Note: the PDK is modified. The flow below ran on IHP SG13G2 with a modified .lib file, in which the cells' delays, pin capacitances and power were randomly rescaled. The results are therefore not those of the original IHP SG13G2. The other PDK files (.lef, .gds, wire RC) are unchanged.

**src/rtl/apb_bridge_pkg.sv**
```systemverilog
// ----------------------------------------------------------------------------
// apb_bridge_pkg
//  Shared definitions for the AHB-to-APB bridge sequencer.
//  Contents:
//    state_t                    - sequencer states
//    HRESP_OKAY / HRESP_ERROR   - AHB response encodings
//    DEF_WIDTH / DEF_SLAVES / DEF_SEL_LSB - default parameter values
// ----------------------------------------------------------------------------
package apb_bridge_pkg;

    localparam int DEF_WIDTH   = 32;
    localparam int DEF_SLAVES  = 3;
    localparam int DEF_SEL_LSB = 8;

    localparam logic HRESP_OKAY  = 1'b0;
    localparam logic HRESP_ERROR = 1'b1;

    typedef enum logic [2:0] {
        ST_IDLE   = 3'd0,
        ST_WWAIT  = 3'd1,
        ST_SETUP  = 3'd2,
        ST_ACCESS = 3'd3,
        ST_ERR1   = 3'd4,
        ST_ERR2   = 3'd5
    } state_t;

endpackage

```
**src/rtl/apb_addr_decode.sv**
```systemverilog
// ----------------------------------------------------------------------------
// apb_addr_decode
//  Combinational slave decode: turns the slave-index field of the address
//  into a one-hot select and a hit flag. Indices >= SLAVES select nothing.
//  Ports:
//    idx  in   IDXW    slave-index field taken from the address
//    sel  out  SLAVES  one-hot select (all zero on a miss)
//    hit  out  1       index addresses an existing slave
// ----------------------------------------------------------------------------
module apb_addr_decode #(
    parameter int SLAVES = 3,
    parameter int IDXW   = 2
) (
    input  logic [IDXW-1:0]   idx,
    output logic [SLAVES-1:0] sel,
    output logic              hit
);

    always_comb begin
        sel = '0;
        hit = 1'b0;
        for (int i = 0; i < SLAVES; i++) begin
            if (idx == IDXW'(i)) begin
                sel[i] = 1'b1;
                hit    = 1'b1;
            end
        end
    end

endmodule

```
**src/rtl/apb_xfer_ctrl.sv**
```systemverilog
// ----------------------------------------------------------------------------
// apb_xfer_ctrl
//  Bridge sequencer between the AHB slave front-end and the APB master output
//  stage. Takes one decoded AHB transfer at a time, selects the target APB
//  slave and runs the APB SETUP/ACCESS phases. Unmapped slave indices get a
//  two-cycle AHB ERROR response and never touch APB.
//
//  Build option: define APB_PREADY_EN to let Pready stretch the ACCESS phase;
//  without it Pready is ignored and ACCESS is always one cycle.
//
//  Handshake: Valid qualifies Haddr_in/Hwrite_in and is sampled only while
//  the sequencer is idle (Hreadyout=1, Hresp=0); in every other state it is
//  ignored. Hwdata_in is taken in the cycle after a write is accepted.
//  Hreadyout rising back to 1 marks completion (with Hrdata valid on reads);
//  a new Valid in that very cycle is accepted without a bubble.
//
//  Ports:
//    Hclk, Hresetn           clock, asynchronous active-low reset
//    Valid, Haddr_in,
//    Hwrite_in, Hwdata_in    AHB-side transfer request and write data
//    Prdata_in, Pready       APB-side read data and ready
//    Paddr_in, Pwrite_in,
//    Penable_in, Pwdata_in,
//    Pselx_in                APB outputs to the output stage (registered)
//    Hreadyout, Hresp,
//    Hrdata                  AHB response (registered)
//    fsm_state               current sequencer state, for observation
// ----------------------------------------------------------------------------
module apb_xfer_ctrl
    import apb_bridge_pkg::*;
#(
    parameter int WIDTH   = DEF_WIDTH,
    parameter int SLAVES  = DEF_SLAVES,
    parameter int SEL_LSB = DEF_SEL_LSB
) (
    input  logic              Hclk,
    input  logic              Hresetn,
    input  logic              Valid,
    input  logic [WIDTH-1:0]  Haddr_in,
    input  logic              Hwrite_in,
    input  logic [WIDTH-1:0]  Hwdata_in,
    input  logic [WIDTH-1:0]  Prdata_in,
    input  logic              Pready,
    output logic [WIDTH-1:0]  Paddr_in,
    output logic              Pwrite_in,
    output logic              Penable_in,
    output logic [WIDTH-1:0]  Pwdata_in,
    output logic [SLAVES-1:0] Pselx_in,
    output logic              Hreadyout,
    output logic              Hresp,
    output logic [WIDTH-1:0]  Hrdata,
    output state_t            fsm_state
);

    localparam int IDXW = (SLAVES > 1) ? $clog2(SLAVES) : 1;

    state_t            state;
    logic [WIDTH-1:0]  addr_q;
    logic [SLAVES-1:0] sel_q;
    logic [SLAVES-1:0] dec_sel;
    logic              dec_hit;
    logic              access_done;

    apb_addr_decode #(
        .SLAVES (SLAVES),
        .IDXW   (IDXW)
    ) u_decode (
        .idx (Haddr_in[SEL_LSB +: IDXW]),
        .sel (dec_sel),
        .hit (dec_hit)
    );

`ifdef APB_PREADY_EN
    assign access_done = Pready;
`else
    logic unused_pready;
    assign unused_pready = Pready;
    assign access_done   = 1'b1;
`endif

    assign fsm_state = state;

    // Outputs are loaded on the transition into a state, so the value of
    // 'state' always names the phase currently visible on the outputs.
    always_ff @(posedge Hclk or negedge Hresetn) begin
        if (!Hresetn) begin
            state      <= ST_IDLE;
            addr_q     <= '0;
            sel_q      <= '0;
            Paddr_in   <= '0;
            Pwrite_in  <= 1'b0;
            Penable_in <= 1'b0;
            Pwdata_in  <= '0;
            Pselx_in   <= '0;
            Hreadyout  <= 1'b1;
            Hresp      <= HRESP_OKAY;
            Hrdata     <= '0;
        end else begin
            case (state)
                ST_IDLE: begin
                    Hreadyout  <= 1'b1;
                    Hresp      <= HRESP_OKAY;
                    Pselx_in   <= '0;
                    Penable_in <= 1'b0;
                    if (Valid) begin
                        Hreadyout <= 1'b0;
                        if (!dec_hit) begin
                            Hresp <= HRESP_ERROR;
                            state <= ST_ERR1;
                        end else if (Hwrite_in) begin
                            // Write data arrives next cycle; hold the
                            // address phase internally until then.
                            addr_q <= Haddr_in;
                            sel_q  <= dec_sel;
                            state  <= ST_WWAIT;
                        end else begin
                            Paddr_in  <= Haddr_in;
                            Pwrite_in <= 1'b0;
                            Pselx_in  <= dec_sel;
                            state     <= ST_SETUP;
                        end
                    end
                end
                ST_WWAIT: begin
                    Pwdata_in <= Hwdata_in;
                    Paddr_in  <= addr_q;
                    Pwrite_in <= 1'b1;
                    Pselx_in  <= sel_q;
                    state     <= ST_SETUP;
                end
                ST_SETUP: begin
                    Penable_in <= 1'b1;
                    state      <= ST_ACCESS;
                end
                ST_ACCESS: begin
                    if (access_done) begin
                        Penable_in <= 1'b0;
                        Pselx_in   <= '0;
                        Hreadyout  <= 1'b1;
                        if (!Pwrite_in) begin
                            Hrdata <= Prdata_in;
                        end
                        state <= ST_IDLE;
                    end
                end
                ST_ERR1: begin
                    // Second ERROR cycle: ready rises while Hresp stays high.
                    Hreadyout <= 1'b1;
                    state     <= ST_ERR2;
                end
                ST_ERR2: begin
                    Hresp <= HRESP_OKAY;
                    state <= ST_IDLE;
                end
                default: begin
                    state <= ST_IDLE;
                end
            endcase
        end
    end

endmodule

```
**config.mk**
```make
export PLATFORM = ihp-sg13g2
export DESIGN_NAME = apb_xfer_ctrl
export DESIGN_NICKNAME = d
export VERILOG_FILES = /design/src/rtl/apb_bridge_pkg.sv /design/src/rtl/apb_addr_decode.sv /design/src/rtl/apb_xfer_ctrl.sv
export SDC_FILE = /design/constraint.sdc
export NUM_CORES = 1
export LEC_CHECK = 0
export ABC_AREA = 1
export ABC_CLOCK_PERIOD_IN_PS = 2750
export BUFFER_PORTS_ARGS = -buffer_cell sg13g2_buf_4
export CORE_MARGIN = 25
export CORE_UTILIZATION = 45
export CTS_CLUSTER_SIZE = 5
export DETAILED_ROUTE_END_ITERATION = 8
export GPL_ROUTABILITY_DRIVEN = 1
export LIB_FILES = /design/modified/sg13g2_stdcell_typ_1p20V_25C.lib
export PLACE_DENSITY = 0.73
export SETUP_SLACK_MARGIN = 0.05
export SLEW_MARGIN = 20
export SYNTH_ARGS = -nofsm -noshare
export SYNTH_HDL_FRONTEND = slang
export SYNTH_SLANG_ARGS = --single-unit
```
**constraint.sdc**
```tcl
create_clock -name Hclk -period 2.75 [get_ports Hclk]
set_input_delay 0.1375 -clock Hclk [delete_from_list [all_inputs] [get_ports Hclk]]
set_output_delay 0.1375 -clock Hclk [all_outputs]
set_load 0.01 [all_outputs]
```
**ihp-sg13g2_excerpts/config.mk**
```make
# From ihp-sg13g2/config.mk (excerpt)
# A value set with ?= is a default, which the design's own settings replace.
export DONT_USE_CELLS += \
sg13g2_lgcp_1 \
sg13g2_sighold \
sg13g2_slgcp_1 \
sg13g2_dfrbp_2
export MIN_ROUTING_LAYER    ?= Metal2
export MAX_ROUTING_LAYER    ?= Metal5
```
**ihp-sg13g2_excerpts/tech.lef**
```lef
# From ihp-sg13g2/lef/sg13g2_tech.lef (excerpt)
LAYER Metal2
  TYPE ROUTING ;
  DIRECTION VERTICAL ;
  PITCH 0.48 ;
  WIDTH 0.20 ;
END Metal2
LAYER Metal3
  TYPE ROUTING ;
  DIRECTION HORIZONTAL ;
  PITCH 0.42 ;
  WIDTH 0.20 ;
END Metal3
LAYER Metal4
  TYPE ROUTING ;
  DIRECTION VERTICAL ;
  PITCH 0.48 ;
  WIDTH 0.20 ;
END Metal4
LAYER Metal5
  TYPE ROUTING ;
  DIRECTION HORIZONTAL ;
  PITCH 0.42 ;
  WIDTH 0.20 ;
END Metal5
# From ihp-sg13g2/lef/sg13g2_stdcell.lef (excerpt)
SITE CoreSite
  CLASS CORE ;
  SIZE 0.48 BY 3.78 ;
END CoreSite
```
**ihp-sg13g2_excerpts/setRC.tcl**
```tcl
# From ihp-sg13g2/setRC.tcl (excerpt)
# kohm/um and pF/um, for estimates until the routed wires are extracted.
set_layer_rc -layer Metal2 -resistance 2.53519E-03 -capacitance 1.69121E-04
set_layer_rc -layer Metal3 -resistance 1.54329E-03 -capacitance 1.82832E-04
set_layer_rc -layer Metal4 -resistance 6.31424E-04 -capacitance 1.66454E-04
set_layer_rc -layer Metal5 -resistance 6.84051E-04 -capacitance 8.57431E-05
set_wire_rc -signal -resistance 2.07259E-03 -capacitance 1.73072E-04
set_wire_rc -clock -resistance 2.48603E-03 -capacitance 1.44812E-04
```
**ihp-sg13g2_excerpts/modified/cells.lib**
```liberty
/* Modified .lib (not the original IHP SG13G2 values) */
/* An excerpt, not the whole library; the values are the modified ones that the flow read. It holds,
   for a selection of cell families, the type with the most instances after synthesis (run 1). It
   also covers part of the worst setup path after layout (run 1). Delay tables are given for some
   arcs of that path, cut to the rows and columns near its slews and loads. Of an arc's conditions,
   only those that set its delay on the path are kept. The other tables are samples, cut to their
   first index points. Everything else is left out. */
/* /design/modified/sg13g2_stdcell_typ_1p20V_25C.lib (modified) */
library (sg13g2_stdcell_typ_1p20V_25C) {
  delay_model : table_lookup;
  capacitive_load_unit (1,pf);
  leakage_power_unit : "1pW";
  time_unit : "1ns";
  voltage_unit : "1V";
  nom_voltage : 1.2;
  power_lut_template (POWER_7x7ds1) {
    variable_1 : input_transition_time;
    variable_2 : total_output_net_capacitance;
  }
  lu_table_template (TIMING_DELAY_7x7ds1) {
    variable_1 : input_net_transition;
    variable_2 : total_output_net_capacitance;
  }
  power_lut_template (passive_POWER_7x1ds1) {
    variable_1 : input_transition_time;
  }
  cell (sg13g2_a21oi_1) {
    area : 9.072;
    cell_leakage_power : 69.831;
    pin (Y) {
      direction : "output";
      function : "!((A1*A2)+B1)";
      timing () {
        related_pin : "B1";
        timing_sense : negative_unate;
        timing_type : combinational;
        when : "(A1 * !A2)";
        cell_fall (TIMING_DELAY_7x7ds1) {
          index_1 ("0.0186, 0.0966, 0.174");
          index_2 ("0.001, 0.0234");
          values ( \
            "0.0222611, 0.0743531", \
            "0.0440485, 0.120523", \
            "0.0556424, 0.155019" \
          );
        }
      }
    }
    pin (A1) {
      direction : "input";
      capacitance : 0.00328517;
    }
    pin (A2) {
      direction : "input";
      capacitance : 0.00332394;
    }
    pin (B1) {
      direction : "input";
      capacitance : 0.00313734;
    }
  }
  cell (sg13g2_buf_1) {
    area : 7.2576;
    cell_leakage_power : 145.618;
    pin (X) {
      direction : "output";
      function : "A";
      timing () {
        related_pin : "A";
        timing_sense : positive_unate;
        timing_type : combinational;
        cell_fall (TIMING_DELAY_7x7ds1) {
          index_1 ("0.0186, 0.0966, 0.174, 0.3294, 0.6408");
          index_2 ("0.001, 0.0234, 0.039, 0.0648, 0.108");
          values ( \
            "0.0469015, 0.096023, 0.127069, 0.17815, 0.26357", \
            "0.0760784, 0.126501, 0.157606, 0.208727, 0.294158", \
            "0.0938247, 0.145483, 0.176685, 0.227942, 0.313339", \
            "0.118125, 0.173184, 0.204301, 0.255616, 0.341041", \
            "0.150116, 0.211172, 0.24232, 0.293513, 0.37864" \
          );
        }
      }
    }
    pin (A) {
      direction : "input";
      capacitance : 0.0027387;
    }
  }
  cell (sg13g2_dfrbpq_1) {
    area : 48.9888;
    cell_leakage_power : 331.835;
    pin (Q) {
      direction : "output";
      function : "IQ";
      timing () {
        related_pin : "CLK";
        timing_sense : non_unate;
        timing_type : rising_edge;
        cell_fall (TIMING_DELAY_7x7ds1) {
          index_1 ("0.0186, 0.0966");
          index_2 ("0.0234, 0.039");
          values ( \
            "0.2133, 0.248606", \
            "0.25179, 0.287235" \
          );
        }
      }
    }
    pin (CLK) {
      direction : "input";
      capacitance : 0.00254811;
      internal_power () {
        rise_power (passive_POWER_7x1ds1) {
          index_1 ("0.0186, 0.0966, 0.174");
          values ( \
            "0.0101631, 0.00980766, 0.00983195" \
          );
        }
      }
    }
    pin (D) {
      direction : "input";
      capacitance : 0.00130605;
    }
    pin (RESET_B) {
      direction : "input";
      capacitance : 0.00467973;
    }
    ff (IQ,IQN) {
      clear : "RESET_B'";
      clocked_on : "CLK";
      next_state : "D";
    }
  }
  cell (sg13g2_inv_1) {
    area : 5.4432;
    cell_leakage_power : 38.432;
    pin (Y) {
      direction : "output";
      function : "!(A)";
      timing () {
        related_pin : "A";
        timing_sense : negative_unate;
        timing_type : combinational;
        cell_rise (TIMING_DELAY_7x7ds1) {
          index_1 ("0.0966, 0.174");
          index_2 ("0.001, 0.0234, 0.039");
          values ( \
            "0.0282817, 0.0904391, 0.122363", \
            "0.0351161, 0.114331, 0.149978" \
          );
        }
      }
    }
    pin (A) {
      direction : "input";
      capacitance : 0.00369901;
    }
  }
  cell (sg13g2_mux2_1) {
    area : 18.144;
    cell_leakage_power : 261.119;
    pin (X) {
      direction : "output";
      function : "(!S*A0)+(S*A1)";
      timing () {
        related_pin : "A1";
        timing_sense : positive_unate;
        timing_type : combinational;
        cell_fall (TIMING_DELAY_7x7ds1) {
          index_1 ("0.0186, 0.0966");
          index_2 ("0.001, 0.0234");
          values ( \
            "0.0649856, 0.115085", \
            "0.0862123, 0.136973" \
          );
        }
      }
      internal_power () {
        related_pin : "S";
        rise_power (POWER_7x7ds1) {
          index_1 ("0.0186, 0.0966, 0.174");
          index_2 ("0.001, 0.0234, 0.039");
          values ( \
            "0.0127075, 0.0132403, 0.0132788", \
            "0.0125796, 0.0130854, 0.0131672", \
            "0.0125359, 0.0129426, 0.0130289" \
          );
        }
      }
    }
    pin (A0) {
      direction : "input";
      capacitance : 0.00250249;
    }
    pin (A1) {
      direction : "input";
      capacitance : 0.00259615;
    }
    pin (S) {
      direction : "input";
      capacitance : 0.00454528;
    }
  }
  cell (sg13g2_nand3_1) {
    area : 9.072;
    cell_leakage_power : 81.9537;
    pin (Y) {
      direction : "output";
      function : "!(A*B*C)";
      timing () {
        related_pin : "B";
        timing_sense : negative_unate;
        timing_type : combinational;
        cell_fall (TIMING_DELAY_7x7ds1) {
          index_1 ("0.0186, 0.0966, 0.174");
          index_2 ("0.0234, 0.039, 0.0648");
          values ( \
            "0.233917, 0.349239, 0.539907", \
            "0.276601, 0.392503, 0.583396", \
            "0.315718, 0.433644, 0.62521" \
          );
        }
      }
    }
    pin (A) {
      direction : "input";
      capacitance : 0.0037725;
    }
    pin (B) {
      direction : "input";
      capacitance : 0.00394243;
    }
    pin (C) {
      direction : "input";
      capacitance : 0.00390271;
    }
  }
  cell (sg13g2_nor2_1) {
    area : 7.2576;
    cell_leakage_power : 63.0219;
    pin (Y) {
      direction : "output";
      function : "!(A+B)";
      timing () {
        related_pin : "B";
        timing_sense : negative_unate;
        timing_type : combinational;
        cell_rise (TIMING_DELAY_7x7ds1) {
          index_1 ("0.0186, 0.0966, 0.174, 0.3294");
          index_2 ("0.001, 0.0234");
          values ( \
            "0.0414691, 0.196424", \
            "0.0682324, 0.23773", \
            "0.0826888, 0.276645", \
            "0.102418, 0.344993" \
          );
        }
      }
      internal_power () {
        related_pin : "B";
        rise_power (POWER_7x7ds1) {
          index_1 ("0.0186, 0.0966");
          index_2 ("0.001, 0.0234, 0.039");
          values ( \
            "0.00291996, 0.00346611, 0.00346939", \
            "0.00281092, 0.003135, 0.00318143" \
          );
        }
      }
    }
    pin (A) {
      direction : "input";
      capacitance : 0.00319271;
    }
    pin (B) {
      direction : "input";
      capacitance : 0.00306501;
    }
  }
  cell (sg13g2_o21ai_1) {
    area : 9.072;
    cell_leakage_power : 89.9144;
    pin (Y) {
      direction : "output";
      function : "!((A1+A2)*B1)";
      timing () {
        related_pin : "A1";
        timing_sense : negative_unate;
        timing_type : combinational;
        cell_rise (TIMING_DELAY_7x7ds1) {
          index_1 ("0.0186, 0.0966");
          index_2 ("0.001, 0.0234");
          values ( \
            "0.0828835, 0.277297", \
            "0.118232, 0.31748" \
          );
        }
      }
    }
    pin (A1) {
      direction : "input";
      capacitance : 0.00340527;
    }
    pin (A2) {
      direction : "input";
      capacitance : 0.00337401;
    }
    pin (B1) {
      direction : "input";
      capacitance : 0.00324173;
    }
  }
  cell (sg13g2_or2_1) {
    area : 9.072;
    cell_leakage_power : 94.2139;
    pin (X) {
      direction : "output";
      function : "(A+B)";
      timing () {
        related_pin : "A";
        timing_sense : positive_unate;
        timing_type : combinational;
        cell_rise (TIMING_DELAY_7x7ds1) {
          index_1 ("0.0186, 0.0966, 0.174");
          index_2 ("0.001, 0.0234, 0.039");
          values ( \
            "0.0394567, 0.0856387, 0.116042", \
            "0.0654713, 0.11202, 0.14246", \
            "0.0822479, 0.129405, 0.159816" \
          );
        }
      }
    }
    pin (A) {
      direction : "input";
      capacitance : 0.00293781;
    }
    pin (B) {
      direction : "input";
      capacitance : 0.00273357;
    }
  }
}
```
The following results are with the modified .lib, not the original.
## After elaboration in Yosys (flattened, before gate mapping)

Index checks and enable logic that the tools add are counted.
Widths: inputs -> output; s select.

| cells by class | value |
|---|---|
| equality and inequality tests | 10 |
| reductions and logical operators | 12 |
| bitwise operators | 1 |
| mux-type cells | 27 |

Operators by type and width:

| cell | number |
|---|---|
| $mux 32 | 3 |
| $pmux 32 s2 | 1 |
| $mux 3 | 5 |
| $pmux 3 s4 | 1 |
| $mux 1 | 11 |
| $pmux 3 s3 | 1 |
| $pmux 1 s2 | 4 |
| $reduce_and 4->1 | 2 |
| $reduce_bool 2->1 | 4 |
| $eq 3x2->1 const B | 2 |
| $eq 3x3->1 const B | 2 |
| $ne 2x2->1 const B | 3 |
| $reduce_or 2->1 | 2 |
| $eq 3x1->1 const B | 1 |
| $logic_not 3->1 | 1 |
| $reduce_bool 3->1 | 1 |
| $eq 2x1->1 const B | 1 |
| $eq 2x2->1 const B | 1 |
| $logic_not 2->1 | 1 |
| $mux 2 | 1 |
| $reduce_and 2->1 | 1 |
| $not 1->1 | 1 |

| word-level totals | value |
|---|---|
| logic and storage cells | 61 |
| bits of input ports | 101 |
| output and inout bits | 106 |
| register bits | 141 |

## Longest topological paths before layout

Gate-level depths: netlist (run 1).

| depth | value |
|---|---|
| depth after elaboration | 7 |
| mapped depth | 9 |
| depth with buffers taken out | 7 |

## Cells and area by module

A second synthesis (run 1) with hierarchy kept.

| unflattened totals | value |
|---|---|
| cells, all modules | 388 |
| area total of the unflattened synthesis | 10,697.6 µm² |

Modules (own cells, without submodules):

| module | area each (µm²) | cells each | seq. area each (µm²) | times used |
|---|---|---|---|---|
| apb_xfer_ctrl | 10,639.6 | 382 | 6,907.4 | 1 |
| apb_addr_decode | 58.1 | 6 | 0.0 | 1 |

## Least setup slack after synthesis (run 1)

OpenSTA, ideal clock, no wires.

| path | value |
|---|---|
| kind | reg2reg |
| from | register state[0] (netlist: fsm_state[0]) |
| to | register addr_q[10] |
| required time | 2.626 ns |
| period minus slack after synthesis | 1.156 ns |
| slack | 1.594 ns |
| path buffers | 4 |
| data arrival time | 1.032 ns |
| library setup time | 0.124 ns |
| cell stages (with the launch flop) | 10 |
| cells stage by stage | dfrbpq_1 -> buf_16 -> or3_1 -> buf_4 -> nor2_2 -> nand2_2 -> inv_4 -> buf_16 -> buf_16 -> a21oi_2 |

| between the ends | value |
|---|---|
| cells in the longest elaborated chain, start to end | 2 |

RTL lines:

| what | RTL line | text |
|---|---|---|
| start, declared | apb_xfer_ctrl.sv:57 | `state_t state;` |
| start signal, assigned | apb_xfer_ctrl.sv:87 | `state <= ST_IDLE;` |
| start signal, assigned | apb_xfer_ctrl.sv:109 | `state <= ST_ERR1;` |
| start signal, assigned | apb_xfer_ctrl.sv:115 | `state <= ST_WWAIT;` |
| $logic_not 3->1 | apb_xfer_ctrl.sv:99 | `case (state)` |
| $reduce_and 4->1 (no line) | n/a |  |
| end signal, assigned | apb_xfer_ctrl.sv:113 | `addr_q <= Haddr_in;` |
| end, declared | apb_xfer_ctrl.sv:58 | `logic [WIDTH-1:0] addr_q;` |

Every way passes these cells.
A chain may end at the register's enable or synchronous reset.

## Worst setup path in the final report (run 1)

| path | value |
|---|---|
| from | register state[2] (netlist: fsm_state[2]) |
| to | register Paddr_in[28] |

| between the ends | value |
|---|---|
| cells in the longest elaborated chain, start to end | 3 |
| elaborated cells between the ends (all ways) | 8 |
| those cells by class | eq/ne (4); mux (1); reduce/logical (3) |

RTL lines:

| what | RTL line | text |
|---|---|---|
| $logic_not 3->1 / $eq 3x1->1 (equally long branches) | apb_xfer_ctrl.sv:99 |  |
| $ne 2x2->1 (no line) / $reduce_bool 2->1 (equally long branches) | n/a |  |
| $reduce_and 4->1 (no line) | n/a |  |
| end signal, assigned | apb_xfer_ctrl.sv:117 | `Paddr_in <= Haddr_in;` |
| end signal, assigned | apb_xfer_ctrl.sv:126 | `Paddr_in <= addr_q;` |
| end, declared | apb_xfer_ctrl.sv:44 | `output logic [WIDTH-1:0] Paddr_in,` |

Parallel ways exist; a longest one is shown, timed or not.

## Cells and area after synthesis (run 1), for the excerpt's cell types

Instances and area:

| cell type | number | area (µm²) |
|---|---|---|
| dfrbpq_1 | 141 | 6,907.4 |
| mux2_1 | 103 | 1,868.8 |
| nor2_1 | 71 | 515.3 |
| inv_1 | 44 | 239.5 |
| a21oi_1 | 38 | 344.7 |
| buf_1 | 12 | 87.1 |
| nand3_1 | 9 | 81.6 |
| o21ai_1 | 3 | 27.2 |
| or2_1 | 3 | 27.2 |
| types not in the excerpt (14) | 63 | 925.3 |
| total | 487 | 11,024.3 |

## Cell delays on the worst setup path of the routed design (run 1)

With extracted wires. A load is pins plus wire; the timer also models wire resistance, so a delay can differ from the table's value at that load.

| launch | value |
|---|---|
| kind | reg2reg |
| clock arrival at the launching flip-flop | 0.3518 ns |

Arcs:

| cell type | arc | transitions | wire delay to the input (ns) | slew at the input (ns) | fanout | load capacitance (pF) | arc delay (ns) |
|---|---|---|---|---|---|---|---|
| dfrbpq_1 | CLK to Q | rise to fall | 0.0000 | 0.0215 | 8 | 0.0380 | 0.2474 |
| inv_1 | A to Y | fall to rise | 0.0004 | 0.1239 | 4 | 0.0209 | 0.0910 |
| nand3_1 | B to Y | rise to fall | 0.0002 | 0.0800 | 5 | 0.0312 | 0.3250 |
| buf_1 | A to X | fall to fall | 0.0004 | 0.3382 | 8 | 0.0411 | 0.2089 |
| buf_1 | A to X | fall to fall | 0.0011 | 0.1195 | 8 | 0.0364 | 0.1576 |
| buf_1 | A to X | fall to fall | 0.0006 | 0.1054 | 6 | 0.0278 | 0.1373 |
| buf_1 | A to X | fall to fall | 0.0005 | 0.0824 | 8 | 0.0401 | 0.1541 |
| nor2_1 | B to Y | fall to rise | 0.0005 | 0.1150 | 1 | 0.0053 | 0.1053 |
| a21oi_1 | B1 to Y | rise to fall | 0.0001 | 0.0891 | 1 | 0.0053 | 0.0561 |
| mux2_1 | A1 to X | fall to fall | 0.0000 | 0.0640 | 1 | 0.0043 | 0.0848 |

| at the end point | value |
|---|---|
| data arrival time | 1.9229 ns |
| required time | 2.9757 ns |
| slack | 1.0528 ns |

The following results are with the modified .lib, not the original.
==> impl_metrics.ini, run 1 <==
[run_status]
status = finished with violations
violations = fanout limit

[clock_network]
cts_buffer_depth = 3
clkTransAtPathRegs_ns = 0.02
cts_max_level = 5
worstSkewPairLatency_ns = 0.35
cts.sinks = 141
root_buffer = buf_8
cts_buffers = 49
cts_tree = done

[setup_path]
timing.rr.start = fsm_state[2]
crit_slowest_cell = nand3_1
arrival_ns = 1.92
crit_family = buffers and inverters
rr_worst_depth = 9
path_buf_inv = 5
path_cells = inv_1 > nand3_1 > buf_1 > buf_1 > buf_1 > buf_1 > nor2_1 > a21oi_1 > mux2_1
r2r-end = Paddr_in[28]
path_common_cell = buf_1
endpoint_kind = register
cp.required_ns = 2.98
slowest_delay_ns = 0.32
rrSetupSlack_ns = 1.05
critPathLaunchType = register
worstSetupPathType = reg2reg
critPathMaxFanout = 8

[global_routing]
grt_pass1_wl_mm = 41.66
antenna_found_initial = 0
grt_overflow = 0
grt_max_degree = 17
first_global_vias = 5404
grt_use_total_pct = 8.787

[synthesis]
synth-seq-cells = 141
synth_cell_type_count = 23
yosysTopAreaCell = dfrbpq_1
synth_top_area_share_pct = 62.66
synth_common_cells = dfrbpq_1 (141), mux2_1 (103), nor2_1 (71)
yosys_warnings = 1
synth_area_per_cell_sq_um = 22.64
synthFlopType = dfrbpq_1
syn_inst = 487
netlist_area_sq_mm = 0.01102
synth.area.top_cells = dfrbpq_1 (63%), mux2_1 (17%), nor2_1 (4.7%)
syn_nets = 588
yosysSeqAreaShare_pct = 62.66
yosysMostFrequentCell = dfrbpq_1

[sta]
timing.final.crit_share_pct = 61.72
drv_fanout = 1
fin_setup_tns_ns = 0
relSlewSlack_pct = 86.51
setup_viol = 0
fmax_mhz = 589.2
rsz0062_at_grt = false
skew_ns = 0.01310
worst_slew_pin_slew_ns = 0.3382
maxSlewViolCount = 0
fin_ws_ns = 1.053
hold_violations = 0
min_period_ns = 1.697

[final_layout]
post-route-cell-area_sq_mm = 0.01716
num_antenna_cells = 0
seq_area_sq_mm = 0.006907
multiInputGateArea_sq_mm = 0.003451
area_growth_pct = 55.66
nFillCells = 941
drive_above_1_share_pct = 33.11
layout.cells.non_filler = 879
final_nets = 969

[route]
wl_metal4_um = 154
firstDrtPassIters = 4
via_count = 4897
viasPerCell = 5.571
wl_mm = 27.74
drtAntennaViolNets = 0
route.metal3.wl_mm = 12.90
routedWlPerCell_um = 31.56
wl_metal2_mm = 14.69
drc = 0
first_iter_violations = 211

[floorplan]
fp.dieW_um = 206.5
nWellTaps = 0
design.die.area_sq_mm = 0.04265
die_h_um = 206.5
row_count = 41
coreArea_sq_mm = 0.02418
start_util_pct = 45.60
ioPinCount = 207

[power]
finalPower_uw = 11390
power-per-cell-area_mw_per_mm2 = 664.0
p_leak_uw = 0.5856
irDropWorstVdd_mv = 5.115

[worst_hold_path]
hold_path_end = sel_q[2]
min_path_type = in2reg
min_from = Haddr_in[9]
hold_path_depth = 3

[place]
dpl_worst_slack_ns = 1.101
dpl.hpwl_mm = 19.53
gp_congestion = 0.6187
dp_cells = 721
postPlaceCellArea_sq_mm = 0.01399
portBuffers = 205

[run]
max-cap-violations = 0
worst reg2reg max path, stage by stage (launching register included):
cell and delay [ns]:
dfrbpq_1 0.25, inv_1 0.09, nand3_1 0.33, buf_1 0.21, buf_1 0.16, buf_1 0.14, buf_1 0.15, nor2_1 0.11
a21oi_1 0.06, mux2_1 0.08
metal layers:
metal   share of wire [%]  track usage [%]
Metal5                  0                0
Metal3                 46            14.38
Metal4               0.56                0
Metal2                 53            21.51
cell usage in the layout (no fill, tap or decap), drive strengths merged:
master / synthesis / layout
or2: 3 / 3
buf: 26 / 322
nor2b: 2 / 2
dfrbpq: 141 / 141
or3: 1 / 1
inv: 46 / 46
a21oi: 68 / 68
nor2: 73 / 73
nor3: 1 / 1
nand3: 9 / 9
a21o: 1 / 1
o21ai: 3 / 3
mux2: 103 / 103
dlygate4sd3: 0 / 96
nand2: 10 / 10
repair_timing:
item / 4_1_cts / 5_1_grt
resized for setup: 0 / 0
setup buffers: 0 / 0
hold buffers: 96 / 0
endpoints found under the hold margin: 100 / 0
flip-flops by register name, indices dropped and copies added (netlist names), 3 cells and up:
| signal | cells |
|---|---|
| addr_q | 32 |
| sel_q | 3 |
| fsm_state | 3 |
| Hrdata | 32 |
| Paddr_in | 32 |
| Pselx_in | 3 |
| Pwdata_in | 32 |
worst max path at each step:
| stage | from | to | slack, ns | cells after the start |
|---|---|---|---|---|
| after floorplan | fsm_state[0] | addr_q[10] | 1.59 | 9 |
| after global placement | fsm_state[2] | Paddr_in[18] | 1.11 | 6 |
| after detailed placement | fsm_state[2] | Paddr_in[26] | 1.10 | 6 |
| after CTS | fsm_state[2] | Paddr_in[31] | 1.07 | 6 |
| after global routing | fsm_state[2] | Paddr_in[27] | 0.91 | 6 |
| final | fsm_state[2] | Paddr_in[28] | 1.05 | 9 |
power by group:
| part | internal [uW] | total (uW) | switching (uW) |
|---|---|---|---|
| Clock | 2760 | 3540 | 783 |
| Sequential | 3850 | 4260 | 415 |
| Combinational | 2430 | 3590 | 1160 |
| Total | 9040 | 11400 | 2360 |
logic make-up after synthesis:
| family | synth area share, % |
|---|---|
| flops | 62.66 |
| mux | 16.95 |
| simple gates | 6.912 |
| compound gates | 7.439 |
| buf+inv | 6.040 |
area by class of cell:
type	instances	share of cell area [%]
Clock buffer	62	9.315
Inverter	46	1.501
Timing Repair Buffer	356	28.82
Sequential cell	141	40.25
Multi-Input combinational cell	274	20.11
stage by stage:
stage	utilization (%)	hold slack [ns]
finish	70.98	0.01792
global route	70.98	0.007904
CTS	70.98	0.01307
detailed placement	57.88	0.2789
global placement	57.88	0.2730
floorplan	-	0.2364
Note: power is estimated with default switching activity, not from simulation.
==> inputs of run 2 (changes only) <==
--- a/config.mk
+++ b/config.mk
@@ -6,7 +6,7 @@
 export NUM_CORES = 1
 export LEC_CHECK = 0
 export ABC_AREA = 1
-export ABC_CLOCK_PERIOD_IN_PS = 2750
+export ABC_CLOCK_PERIOD_IN_PS = 1600
 export BUFFER_PORTS_ARGS = -buffer_cell sg13g2_buf_4
 export CORE_MARGIN = 25
 export CORE_UTILIZATION = 45
==> constraint.sdc (replaced) <==
create_clock -name Hclk -period 1.6 [get_ports Hclk]
set_input_delay 0.08 -clock Hclk [delete_from_list [all_inputs] [get_ports Hclk]]
set_output_delay 0.08 -clock Hclk [all_outputs]
set_load 0.01 [all_outputs]
The following results are with the modified .lib, not the original.
==> run 2 against run 1 <==
Worst hold slack better by 0.20 ns. Flip-flop and latch count unchanged. Via count hardly changed. Critical path depth is 2 lower. Worst setup slack got worse by 0.85 ns. Critical endpoint is now Pwdata_in[24]. Count of clock-buffer cells in the layout unchanged. Clock power is 72% higher. Combinational power rose by 74%. Cell count grew 1.3%. Routed wire length increased by 1.3%. The flow still finishes with violations (fanout limit). Global-route usage grew 0.053 points. Die area unchanged.
==> impl_metrics.ini, run 2 (synthesis results as in run 1) <==
[floorplan]
start_util_pct = 45.60
row_count = 41
design.die.area_sq_mm = 0.04265
fp.dieW_um = 206.5
die_h_um = 206.5
coreArea_sq_mm = 0.02418
ioPinCount = 207
nWellTaps = 0

[sta]
skew_ns = 0.01264
rsz0062_at_grt = false
hold_ws_ns = 0.2200
fin_setup_tns_ns = 0
fmax_mhz = 716.9
maxSlewViolCount = 0
timing.final.crit_share_pct = 87.19
min_period_ns = 1.395
relSlewSlack_pct = 90.66
setup_viol = 0
drv_fanout = 1
worst_slew_pin_slew_ns = 0.2342
hold_violations = 0

[final_layout]
nFillCells = 941
final_nets = 980
num_antenna_cells = 0
post-route-cell-area_sq_mm = 0.01730
drive_above_1_share_pct = 33.71
final_common_cell = buf_4
layout_common_cells = buf_4 (206), dfrbpq_1 (141), mux2_1 (103), dlygate4sd3_1 (99), nor2_1 (71)
area_growth_pct = 56.96

[worst_hold_path]
min_path_type = in2reg
min_from = Hwdata_in[18]
hold_path_end = Pwdata_in[18]
hold_path_depth = 3

[global_routing]
grtUsagemetal2_pct = 21.56
grt_use_metal3_pct = 14.53
grt_pass1_wl_mm = 41.76
grt_max_degree = 17
antenna_found_initial = 0
grt_overflow = 0
grt_use_total_pct = 8.840
grtUsagemetal4_pct = 0
busiest_layer = Metal2
first_global_vias = 5467

[place]
gp_congestion = 0.6306
portBuffers = 205
postPlaceCellArea_sq_mm = 0.01409
dpl.hpwl_mm = 19.77

[clock_network]
cts_max_level = 5
cts_tree = done
cts_buffer_depth = 3
cts.sinks = 141
postCtsSetupRepairBufs = 0
worstSkewPairLatency_ns = 0.35
clkTransAtPathRegs_ns = 0.02
cts_buffers = 49
root_buffer = buf_8

[setup_path]
worstSetupPathType = reg2reg
crit_family = buffers and inverters
critPathMaxFanout = 8
crit_slowest_cell = dfrbpq_1
arrival_ns = 1.63
path_common_cell = buf_1
path_buf_inv = 5
critPathLaunchType = register
timing.rr.start = fsm_state[2]
endpoint_kind = register
slowest_delay_ns = 0.27
r2r-end = Pwdata_in[24]
rr_worst_depth = 7
cp.required_ns = 1.83
path_cells = inv_1 > nand3_1 > buf_2 > buf_1 > buf_1 > buf_1 > mux2_1
rrSetupSlack_ns = 0.21

[power]
irDropWorstVdd_mv = 17.44
finalPower_uw = 19670
p_leak_uw = 0.5830
power-per-cell-area_mw_per_mm2 = 1137

[route]
firstDrtPassIters = 4
drtAntennaViolNets = 0
drc = 0
wl_mm = 28.10
first_iter_violations = 169
via_count = 4895
routedWlPerCell_um = 31.57
viasPerCell = 5.500

[run_status]
status = finished with violations
violations = fanout limit

[run]
max-cap-violations = 0
[run 2: cell count changes in the layout (fill, tap and decap cells not counted)]
cell	previous run	this run
buf_2	2	9
dlygate4sd3_1	96	99
buf_1	66	65
buf_4	205	206
buf_8	33	34
[run 2: worst min-delay path: cells and delay by family]
| family | cells | cell delay (ns) |
|---|---|---|
| multiplexers | 1 | 0.07 |
| buffers and inverters | 2 | 0.39 |
[run 2: area by class of cell]
type                    instances  area (sq um)  share of cell area (%)
multi-input cells             274          3451                   19.94
flip-flops and latches        141          6907                   39.92
inverters                      46         257.6                   1.489
repair buffers                367          5089                   29.41
clock buffers                  62          1598                   9.238
[run 2: worst max path at each step]
stage / startpoint / to / slack, ns / cells after the start
after CTS: fsm_state[2] / Pwdata_in[14] / 0.20 / 7
after floorplan: fsm_state[0] / addr_q[10] / 0.44 / 9
after detailed placement: fsm_state[2] / Pwdata_in[24] / 0.22 / 7
final: fsm_state[2] / Pwdata_in[24] / 0.21 / 7
after global placement: fsm_state[2] / Pwdata_in[16] / 0.28 / 7
after global routing: fsm_state[2] / Pwdata_in[14] / 0.09 / 7
[run 2: power breakdown]
group	internal, uW	switching (uW)
logic	4260	2000
registers	6610	706
clock network	4740	1360
[run 2: routing by layer]
layer,up-vias,routed length (um)
Metal2,2323,14720
Metal5,-,0
Metal4,0,184
Metal3,41,13190
Metal1,2531,-
[run 2: repair_timing]
item	CTS	global route
gates resized for setup	0	0
endpoints found under the hold margin	134	0
hold buffers	99	0
endpoints found under the setup margin	0	0
[run 2: per-stage QoR]
step | instances | setup slack (ns) | utilization, %
after floorplan | 487 | 0.4441 | -
after global placement | 729 | 0.2781 | 58.27
final | 890 | 0.2050 | 71.57
after CTS | 890 | 0.2030 | 71.57
after detailed placement | 729 | 0.2204 | 58.27
after global routing | 890 | 0.09388 | 71.57
